File: config.mk
export PLATFORM = asap7
export DESIGN_NAME = boron_round_ctrl
export DESIGN_NICKNAME = d
export VERILOG_FILES = /design/src/rtl/boron_pkg.sv /design/src/rtl/boron_round_counter.sv /design/src/rtl/boron_round_ctrl.sv
export SDC_FILE = /design/constraint.sdc
export NUM_CORES = 1
export LEC_CHECK = 0
export ABC_AREA = 1
export BUFFER_PORTS_ARGS = -buffer_cell BUFx2_ASAP7_75t_R
export CELL_PAD_IN_SITES_DETAIL_PLACEMENT = 2
export CELL_PAD_IN_SITES_GLOBAL_PLACEMENT = 2
export CORE_MARGIN = 2
export CORE_UTILIZATION = 30
export CORNER = BC
export CTS_CLUSTER_SIZE = 20
export DETAILED_ROUTE_END_ITERATION = 10
export PLACE_DENSITY = 0.9
export SYNTH_ARGS = -nofsm -noshare
export SYNTH_HDL_FRONTEND = slang
export SYNTH_SLANG_ARGS = --single-unit
File: constraint.sdc
# times in ps, capacitances in fF
create_clock -name i_clk -period 180 [get_ports i_clk]
set_clock_uncertainty 5 [all_clocks]
set_input_delay 27 -clock i_clk [delete_from_list [all_inputs] [get_ports i_clk]]
set_output_delay 27 -clock i_clk [all_outputs]
set_load 5 [all_outputs]
File: src/rtl/boron_pkg.sv
`default_nettype none
// ============================================================================
//  Module      : boron_pkg
//  Description : Shared constants and FSM state encoding for the BORON
//                iterative round sequencer.
//  Revision    : 1.0 - initial release
// ============================================================================
package boron_pkg;

    localparam int BLOCK_W = 64;
    localparam int ROUNDS  = 25;
    localparam int CNT_W   = 5;

    // Sequencer states, explicitly 2 bits wide with fixed encoding.
    typedef enum logic [1:0] {
        IDLE  = 2'd0,
        RUN   = 2'd1,
        FINAL = 2'd2,
        DONE  = 2'd3
    } fsm_state_t;

endpackage
`default_nettype wire

File: src/rtl/boron_round_counter.sv
`default_nettype none
// ============================================================================
//  Module      : boron_round_counter
//  Description : Round counter for the BORON sequencer. Loads 1 on block
//                accept, increments once per round, saturates at ROUNDS and
//                flags the terminal round.
//  Revision    : 1.0 - initial release
// ============================================================================
module boron_round_counter
    import boron_pkg::*;
#(
    parameter int ROUNDS = boron_pkg::ROUNDS,
    parameter int CNT_W  = boron_pkg::CNT_W
) (
    input  logic             i_clk,
    input  logic             i_rst,
    input  logic             i_clear,
    input  logic             i_load_one,
    input  logic             i_inc,
    output logic [CNT_W-1:0] o_count,
    output logic             o_terminal
);

    localparam logic [CNT_W-1:0] c_last = CNT_W'(ROUNDS);

    logic [CNT_W-1:0] r_count;
    logic             w_terminal;

    assign w_terminal = (r_count == c_last);
    assign o_terminal = w_terminal;
    assign o_count    = r_count;

    // Clear wins over load, load over increment; never counts past ROUNDS.
    always_ff @(posedge i_clk) begin
        if (i_rst || i_clear) begin
            r_count <= '0;
        end else if (i_load_one) begin
            r_count <= CNT_W'(1);
        end else if (i_inc && !w_terminal) begin
            r_count <= r_count + 1'b1;
        end
    end

endmodule
`default_nettype wire

File: src/rtl/boron_round_ctrl.sv
`default_nettype none
// ============================================================================
//  Module      : boron_round_ctrl
//  Description : Iterative sequencer for the 64-bit BORON cipher. Holds the
//                cipher state, steps the external round logic and key
//                schedule for ROUNDS cycles, applies the final whitening key
//                and holds the ciphertext until acknowledged.
//  Revision    : 1.0 - initial release
// ============================================================================
module boron_round_ctrl
    import boron_pkg::*;
#(
    parameter int DATA_W = boron_pkg::BLOCK_W,
    parameter int ROUNDS = boron_pkg::ROUNDS,
    parameter int CNT_W  = boron_pkg::CNT_W
) (
    input  logic              i_clk,
    input  logic              i_rst,
    input  logic              i_start,
    input  logic [DATA_W-1:0] i_pt,
    output logic              o_ready,
    output logic [DATA_W-1:0] o_state,
    input  logic [DATA_W-1:0] i_round_out,
    input  logic [DATA_W-1:0] i_rk,
    output logic              o_key_load,
    output logic              o_key_step,
    output logic [CNT_W-1:0]  o_round_cnt,
    output logic [DATA_W-1:0] o_ct,
    output logic              o_valid,
    input  logic              i_ack
);

    fsm_state_t        r_fsm;
    fsm_state_t        w_fsm_next;
    logic [DATA_W-1:0] r_state;
    logic [DATA_W-1:0] r_ct;
    logic              r_valid;
    logic              w_accept;
    logic              w_cnt_clear;
    logic              w_cnt_inc;
    logic              w_terminal;

    assign o_state = r_state;
    assign o_ct    = r_ct;
    assign o_valid = r_valid;

    // FSM state register.
    always_ff @(posedge i_clk) begin
        if (i_rst) begin
            r_fsm <= IDLE;
        end else begin
            r_fsm <= w_fsm_next;
        end
    end

    // Next-state decode and handshake / key-schedule controls.
    always_comb begin
        w_fsm_next  = r_fsm;
        o_ready     = 1'b0;
        o_key_step  = 1'b0;
        w_accept    = 1'b0;
        w_cnt_clear = 1'b0;
        w_cnt_inc   = 1'b0;
        case (r_fsm)
            IDLE: begin
                o_ready  = 1'b1;
                w_accept = i_start;
                if (i_start) begin
                    w_fsm_next = RUN;
                end
            end
            RUN: begin
                o_key_step = 1'b1;
                if (w_terminal) begin
                    w_cnt_clear = 1'b1;
                    w_fsm_next  = FINAL;
                end else begin
                    w_cnt_inc = 1'b1;
                end
            end
            FINAL: begin
                w_fsm_next = DONE;
            end
            DONE: begin
                if (i_ack) begin
                    w_fsm_next = IDLE;
                end
            end
            default: begin
                w_fsm_next = IDLE;
            end
        endcase
        o_key_load = w_accept;
    end

    // Cipher state and ciphertext/valid output registers.
    always_ff @(posedge i_clk) begin
        if (i_rst) begin
            r_state <= '0;
            r_ct    <= '0;
            r_valid <= 1'b0;
        end else begin
            case (r_fsm)
                IDLE: begin
                    if (w_accept) begin
                        r_state <= i_pt;
                    end
                end
                RUN: begin
                    r_state <= i_round_out;
                end
                FINAL: begin
                    r_ct    <= r_state ^ i_rk;
                    r_valid <= 1'b1;
                end
                DONE: begin
                    if (i_ack) begin
                        r_valid <= 1'b0;
                    end
                end
                default: begin
                    r_valid <= 1'b0;
                end
            endcase
        end
    end

    boron_round_counter #(
        .ROUNDS (ROUNDS),
        .CNT_W  (CNT_W)
    ) u_round_counter (
        .i_clk      (i_clk),
        .i_rst      (i_rst),
        .i_clear    (w_cnt_clear),
        .i_load_one (w_accept),
        .i_inc      (w_cnt_inc),
        .o_count    (o_round_cnt),
        .o_terminal (w_terminal)
    );

endmodule
`default_nettype wire

==> results_dict.tcl, run 1 <==
set metrics [dict create \
    combPwrFrac_pct 44.7 \
    grt_pass1_wl_mm 7.01 \
    syn_nets 1030 \
    crit_path_end_kind "output port" \
    period_minus_slack_ps 200 \
    violations "negative setup slack" \
    post-route-period-util_pct 111 \
    hold_path_class "in2reg" \
    wl_mm 5.33 \
    grt_pass1_vias 10900 \
    max_stage_delay_ps 42 \
    gp_congestion 0.564 \
    clk_latency_ps 64 \
    peakVddDrop_mv 7.55 \
    ioPinCount 333 \
    rsz0062_at_grt "true" \
    cts.htree.levels 4 \
    p_seq_share_pct 29.9 \
    nets 1678 \
    cts_made_buffers 17 \
    power_density_nw_per_um2 31900 \
    drive_gt1_share_pct 69.5 \
    crit_family "buffers and inverters" \
    die_width_um 22.6 \
    start_util_pct 30.5 \
    avgViaCountPerCell 6.79 \
    dr_total_vias 11100 \
    finish.utilization_pct 49.1 \
    dieArea_um2 509 \
    tns_ps -1001 \
    p_int_uw 3480 \
    synth_warnings 1 \
    multi_input_area_um2 53.6 \
    fp-row-count 68 \
    slew_viol_final 0 \
    grt_max_degree 65 \
    drv_cap 0 \
    critPathBufInv 3 \
    clkPwrFrac_pct 25.4 \
    post-place-ws_ps 4.38 \
    synthCells 834 \
    timing.final.ws_setup_ps -19.5 \
    ys_types 25 \
    die_h_um 22.6 \
    leakagePower_uw 0.113 \
    cts_buffer_depth 2 \
    path_clk_slew_ps 13 \
    num_antenna_cells 0 \
    cpMostUsedCell "BUFx6f" \
    crit_fanout 3 \
    p_sw_share_pct 34.4 \
    cts.sinks 136 \
    tritoncts "done" \
    relSlewSlack_pct 74.8 \
    coreArea_um2 339 \
    clock-root-buffer "BUFx4" \
    first_pass_iters 4 \
    synth_area_um2 103 \
    seq_area_um2 39.7 \
    clock.fmax_mhz 5010 \
    setup_viol 125 \
    tightest_slew_ps 80.5 \
    crit_required_ps 148 \
    fill_cells 2371 \
    gr-usage-all-layers_pct 11.4 \
    path_cells "BUFx3 -> BUFx6f -> AND2x4 -> BUFx6f" \
    hpwl_mm 2.93 \
    synth-seq-cells 136 \
    hold_violations 0 \
    critPathLaunchType "flop" \
    routedWlPerCell_um 3.27 \
    cp.arrival_ps 168 \
    drc 0 \
    syn_area_per_cell_um2 0.124 \
    switching_power_uw 1830 \
    overflow 0 \
    run_status "finished with violations" \
    postRouteAntennaNets 0 \
    numPortBuffers 332 \
    critical_path_class "reg2out" \
    syn_to_final_growth_pct 61.0 \
    ys_seq_area_share_pct 38.3 \
    cpMaxStageDelayCell "DFFHQNx1" \
    drt_first_iter_violations 169 \
]
## cells in the mapped netlist (all sizes together)
| master | instances | area [um2] |
|---|---|---|
| AO21 | 66 | 5.77 |
| OAI21 | 2 | 0.233 |
| NOR2 | 8 | 0.816 |
| AOI21 | 6 | 0.700 |
| BUF | 63 | 4.84 |
| OA21 | 174 | 17.8 |
| AOI22 | 1 | 0.146 |
| AND2 | 1 | 0.0875 |
| XOR2 | 3 | 0.496 |
| AO221 | 1 | 0.146 |
| AND3 | 65 | 5.69 |
| DFFHQN | 136 | 39.7 |
| OA211 | 43 | 5.02 |
| XNOR2 | 64 | 10.3 |
| NAND2 | 55 | 4.99 |
| INV | 143 | 6.34 |
| NAND3 | 3 | 0.481 |
## path summary, 6_finish.rpt
| kind | cells after the start | to | slack (ps) | from |
|---|---|---|---|---|
| worst max-delay path | 4 | o_ready | -20 | r_fsm[0] |
| worst min-delay path | 4 | o_state[19] | 2 | i_pt[19] |
| worst max register to register | 8 | o_state[17] | -17 | r_fsm[1] |
| worst min register to register | 3 | u_round_counter.o_count[4] | 52 | u_round_counter.o_count[4] |
## logic make-up after synthesis
kind of cell,share of synthesized area [%]
AOI/OAI and AO/OA,28.8
xor gates and xnor gates,10.4
DFF,38.3
buffers and inverters,10.8
and+or+nand+nor,11.7
## cell type report
| cell class | count | area share [%] |
|---|---|---|
| inverter | 143 | 3.91 |
| multi-input combinational | 492 | 32.2 |
| clock inverter | 7 | 0.342 |
| tap | 136 | 2.38 |
| timing repair buffer | 691 | 34.1 |
| sequential | 136 | 23.9 |
| timing repair inverter | 1 | 0.0525 |
| clock buffer | 25 | 3.11 |
## layout by cell type (no fill, tap or decap), types with 2 or more instances in the layout
cell type	Yosys	routed
AOI21x1	6	6
INVx4	1	4
INVx2	1	4
BUFx3	7	41
OA21x2	174	174
BUFx4	0	3
AND3x1	65	64
BUFx10	0	16
NAND3x2	0	2
NOR2x2	2	2
INVx3	1	5
NOR2x1	6	6
OAI21x1	2	2
BUFx4f	0	7
BUFx12f	0	12
BUFx12	0	2
INVx5	0	2
INVx1	140	135
OA211x2	43	43
NAND2x1	52	42
BUFx2	54	593
XOR2x2	2	2
BUFx24	0	3
DFFHQNx2	0	4
AO21x1	66	65
XNOR2x2	64	64
DFFHQNx1	136	132
NAND2x2	3	13
BUFx6f	2	37
## routing by layer
layer  up-vias  track usage [%]  wire length [um]
M2        6105             19.7              1690
M3         732             25.4              2770
M4         231             5.88               564
M5           0             4.18               311
M1        4006                -                 -
M7           -                0                 0
M6           0                0                 0
## per-stage QoR
stage	total power (uW)	hold WS, ps	instances	instance area [um2]
after detailed placement	3520	44.8	1283	132
after floorplan	3000	26.9	834	103
final	5310	2.07	1631	167
after global placement	3500	44.0	1283	132
after CTS	5020	0.114	1589	159
after global routing	5440	0.0915	1631	167
## flip-flops by register name (all words and copies together), names as in the netlist
signal,count
r_fsm,2
o_valid,1
o_ct,64
o_state,64
u_round_counter.o_count,5
## worst register-to-register path, stage delays in order, from the launching register on
cell	delay [ps]
DFFHQNx2	48
BUFx6f	17
INVx4	6
BUFx6f	13
AO21x2	27
INVx4	15
BUFx6f	18
OA21x2	21
OA21x2	17
## power by group through the flow
stage,Combinational [uW],Clock (uW),Sequential [uW]
finish,2380,1350,1590
global route,2450,1390,1600
CTS,2100,1350,1570
detailed placement,1910,0,1610
global placement,1890,0,1600
floorplan,1410,0,1590
## repair_timing
item	in CTS	in global routing
gates cloned	1	16
setup buffers	12	20
setup endpoints to repair	8	143
hold buffers	262	6
resized for setup	22	100
pin swaps	2	66
hold endpoints to repair	130	6
No activity file was read; power rests on OpenSTA's default activity.
==> run 2, diff against run 1 <==
- CORE_UTILIZATION: 30 -> 32
- PLACE_DENSITY: 0.9 -> 0.94
- RECOVER_POWER: not set -> 50
- clock period: 180 -> 237 ps (I/O delays scaled with it)
==> results_dict.tcl, run 2 (synthesis results as in run 1) <==
set metrics [dict create \
    run_status "completed" \
    postRouteAntennaNets 0 \
    drive_gt1_share_pct 61.6 \
    post-place-ws_ps 26.4 \
    critPathLaunchType "flop" \
    gr-usage-all-layers_pct 9.94 \
    routedWlPerCell_um 2.96 \
    path_clk_slew_ps 11 \
    numPortBuffers 332 \
    reg2regPathDepth 5 \
    fill_cells 2116 \
    avgViaCountPerCell 6.72 \
    drt_first_iter_violations 118 \
    gp_congestion 0.565 \
    cp.arrival_ps 280 \
    rsz0062_at_grt "false" \
    syn_to_final_growth_pct 37.3 \
    fp-row-count 65 \
    grt_pass1_vias 9540 \
    leakagePower_uw 0.0916 \
    min_to "o_state[27]" \
    multi_input_area_um2 52.5 \
    worstHoldStart "i_pt[27]" \
    clk_latency_ps 63 \
    relSlewSlack_pct 44.6 \
    period_minus_slack_ps 233 \
    start_util_pct 33.0 \
    grt_pass1_wl_mm 5.87 \
    crit_required_ps 284 \
    clock.fmax_mhz 4290 \
    drc 0 \
    power_density_nw_per_um2 26300 \
    overflow 0 \
    cts_buffer_depth 2 \
    r2r_slack_ps 4 \
    coreArea_um2 314 \
    seq_area_um2 39.7 \
    tightest_slew_ps 177 \
    num_antenna_cells 0 \
    finish.utilization_pct 45.3 \
    crit_fanout 64 \
    cts_made_buffers 17 \
    holdPathStages 3 \
    nets 1432 \
    ioPinCount 333 \
    hold_path_class "in2reg" \
    clock-root-buffer "BUFx4" \
    post-route-period-util_pct 98.4 \
    slew_viol_final 0 \
    peakVddDrop_mv 6.87 \
    drv_cap 0 \
    final_common_cell "BUFx2" \
    hold_violations 0 \
    dr_total_vias 9245 \
    die_h_um 22.0 \
    r2r-start "r_fsm[1]" \
    timing.final.ws_setup_ps 3.91 \
    crit_path_end_kind "flop" \
    hpwl_mm 2.78 \
    wl_mm 4.07 \
    first_pass_iters 3 \
    tns_ps 0 \
    setup_viol 0 \
    cts.sinks 136 \
    dieArea_um2 483 \
    mostFrequentLayoutCells "BUFx2 (424), OA21x2 (174), INVx1 (139), DFFHQNx1 (135), AO21x1 (66)" \
    tritoncts "done" \
    die_width_um 22.0 \
    grt_max_degree 65 \
    cts.htree.levels 4 \
    worstReg2RegEnd "o_state[13]" \
    critical_path_class "reg2reg" \
]
## run 2: area by class of cell
| class | instances | area share, % |
|---|---|---|
| clock buffers | 27 | 4.17 |
| clock inverters | 2 | 0.103 |
| inverters | 143 | 4.48 |
| multi-input cells | 492 | 37.0 |
| flip-flops and latches | 136 | 27.9 |
| well taps | 130 | 2.67 |
| repair buffers | 446 | 23.6 |
## run 2: worst max-delay path, cell delays in order, from the launching register on
cell and delay (ps):
DFFHQNx2 47, BUFx3 20, INVx4 7, AO21x1 17, BUFx3 49, OA21x2 37
## run 2: worst max path at each step
stage	from	endpoint	slack, ps	depth (start not counted)
global placement	r_fsm[0]	o_state[57]	31	3
floorplan	r_fsm[1]	o_state[0]	64	8
detailed placement	r_fsm[0]	o_state[3]	26	3
global route	r_fsm[1]	o_ready	4	3
CTS	r_fsm[1]	o_ready	2	3
finish	r_fsm[1]	o_state[13]	4	5
## run 2: power by group
part	total, uW	switching [uW]	internal, uW
logic	1460	758	700
registers	1200	98.9	1100
clock network	1070	362	708
total	3730	1220	2510
## run 2: metrics by stage
step / area (um2) / std cells / hold slack, ps / total power (uW)
2_1_floorplan: 103 / 834 / 35.5 / 2280
3_3_place_gp: 129 / 1254 / 48.7 / 2600
3_5_place_dp: 129 / 1254 / 49.9 / 2620
4_1_cts: 142 / 1372 / 0.0640 / 3730
5_1_grt: 142 / 1376 / 0.106 / 3830
6_report: 142 / 1376 / 4.02 / 3730
## run 2: routing by layer
metal  wire length (um)  up-vias  GRT usage (%)
M3                 1890      561           20.1
M1                    -     3513              -
M4                  513      225           6.22
M2                 1350     4944           17.7
M6                    0        0              0
M5                  316        2           4.68
M7                    0        -              0
## run 2: what timing repair did
item,CTS,global route
setup buffers,0,2
setup endpoints to repair,2,1
hold buffers,88,2
cloned,1,0
hold endpoints to repair,86,2
gates resized for setup,4,0
==> run 3, diff against run 2 <==
- BUFFER_PORTS_ARGS: -buffer_cell BUFx2_ASAP7_75t_R -> not set
- CORE_UTILIZATION: 32 -> 41
- DONT_BUFFER_PORTS: not set -> 1
- PLACE_DENSITY: 0.94 -> 0.95
- REMOVE_ABC_BUFFERS: not set -> 1
==> results_dict.tcl, run 3 (synthesis results as in run 1) <==
set metrics [dict create \
    final_common_cell "BUFx2" \
    p_total_uw 3510 \
    seq_area_um2 39.7 \
    crit_required_ps 285 \
    tightest_slew_ps 130 \
    cts.htree.levels 4 \
    drc 0 \
    tns_ps 0 \
    routedWlPerCell_um 3.52 \
    postRouteAntennaNets 0 \
    cts_buffer_depth 2 \
    path_clk_slew_ps 12 \
    fp-row-count 58 \
    drive_gt1_share_pct 54.2 \
    hold_violations 0 \
    crit_path_end_kind "flop" \
    grt_pass1_wl_mm 5.39 \
    num_antenna_cells 0 \
    die_width_um 19.9 \
    placedInstanceArea_um2 104 \
    wl_m4_um 518 \
    reg2regPathDepth 6 \
    numPortBuffers 0 \
    dr_total_vias 8689 \
    avgViaCountPerCell 7.52 \
    postCtsSetupBuffers 0 \
    tritoncts "done" \
    leakagePower_uw 0.0799 \
    start_util_pct 41.7 \
    min_to "o_ct[17]" \
    first_pass_iters 4 \
    slew_viol_final 0 \
    finish.utilization_pct 50.6 \
    cts.sinks 136 \
    hold_path_class "in2reg" \
    clock.fmax_mhz 4340 \
    run_status "completed" \
    overflow 0 \
    relSlewSlack_pct 59.3 \
    cts_made_buffers 17 \
    setup_viol 0 \
    holdPathStages 3 \
    period_minus_slack_ps 230 \
    clk_latency_ps 62 \
    drt_first_iter_violations 193 \
    rsz0062_at_grt "false" \
    worstReg2RegEnd "o_state[14]" \
    grt_max_degree 71 \
    peakVddDrop_mv 7.76 \
    final_area_um2 125 \
    r2r-start "r_fsm[0]" \
    cp.arrival_ps 278 \
    nets 1224 \
    worstHoldStart "i_rk[17]" \
    power_density_nw_per_um2 28000 \
    fin_cells 1155 \
    coreArea_um2 248 \
    dieArea_um2 395 \
    r2r_slack_ps 7 \
    gr-usage-all-layers_pct 11.2 \
    multi_input_area_um2 52.5 \
    critPathLaunchType "flop" \
    wl_mm 4.06 \
    syn_to_final_growth_pct 21.3 \
    die_h_um 19.9 \
    wl_m3_mm 2.00 \
    critical_path_class "reg2reg" \
    dp.cells 906 \
    fill_cells 1676 \
    drv_cap 0 \
    crit_fanout 43 \
    ioPinCount 333 \
    clock-root-buffer "BUFx4" \
    gp_congestion 0.554 \
    hpwl_mm 2.43 \
    grt_pass1_vias 8394 \
    drt-m2-wl_mm 1.22 \
    mostFrequentLayoutCells "BUFx2 (221), OA21x2 (174), INVx1 (139), DFFHQNx1 (134)" \
    post-route-period-util_pct 97.2 \
]
run 3: worst max-delay path, stage by stage, from the launching register on:
cell	delay, ps
DFFHQNx2	57
INVx1	20
BUFx6f	22
AND3x1	32
AO21x1	14
BUFx2	15
OA21x2	15
run 3: layout make-up:
class,instances,share of cell area (%)
Tap cell,116,2.70
Multi-Input combinational cell,492,41.9
Clock inverter,8,0.569
Clock buffer,22,3.65
Sequential cell,136,31.6
Inverter,143,5.07
Timing Repair Buffer,238,14.5
run 3: per-stage QoR:
| step | worst slack [ps] | hold WS [ps] |
|---|---|---|
| final | 6.58 | 3.03 |
| after global routing | 0.547 | 0.780 |
| after CTS | 2.39 | -7.25 |
| after detailed placement | 15.5 | 37.4 |
| after global placement | 19.7 | 36.8 |
| after floorplan | -245 | 35.5 |
run 3: repair_timing:
item	4_1_cts	5_1_grt
endpoints found under the setup margin	1	18
hold endpoints to repair	132	31
gates cloned	0	0
hold buffers	188	31
gates resized for setup	3	1
run 3: routing by layer:
layer / share of wire [%] / track usage, % / vias to the layer above
M3: 49 / 24.3 / 661
M4: 13 / 6.23 / 219
M6: 0.049 / 0 / 0
M7: 0 / 0 / -
M2: 30 / 19.3 / 4708
M5: 8.0 / 4.90 / 2
M1: - / - / 3099
run 3: worst max path at each step:
stage / cells past startpoint / start / endpoint / slack, ps
2_1_floorplan: 5 / r_fsm[1] / o_state[0] / -245
3_3_place_gp: 5 / r_fsm[0] / o_state[25] / 20
3_5_place_dp: 5 / r_fsm[0] / o_state[25] / 15
4_1_cts: 3 / r_fsm[1] / o_key_load / 2
5_1_grt: 3 / r_fsm[1] / o_key_load / 0.5
6_report: 6 / r_fsm[0] / o_state[14] / 7
run 3: power by group:
part | internal, uW | total (uW) | switching [uW]
clock | 566 | 955 | 389
combinational | 613 | 1350 | 740
sequential | 1100 | 1210 | 106
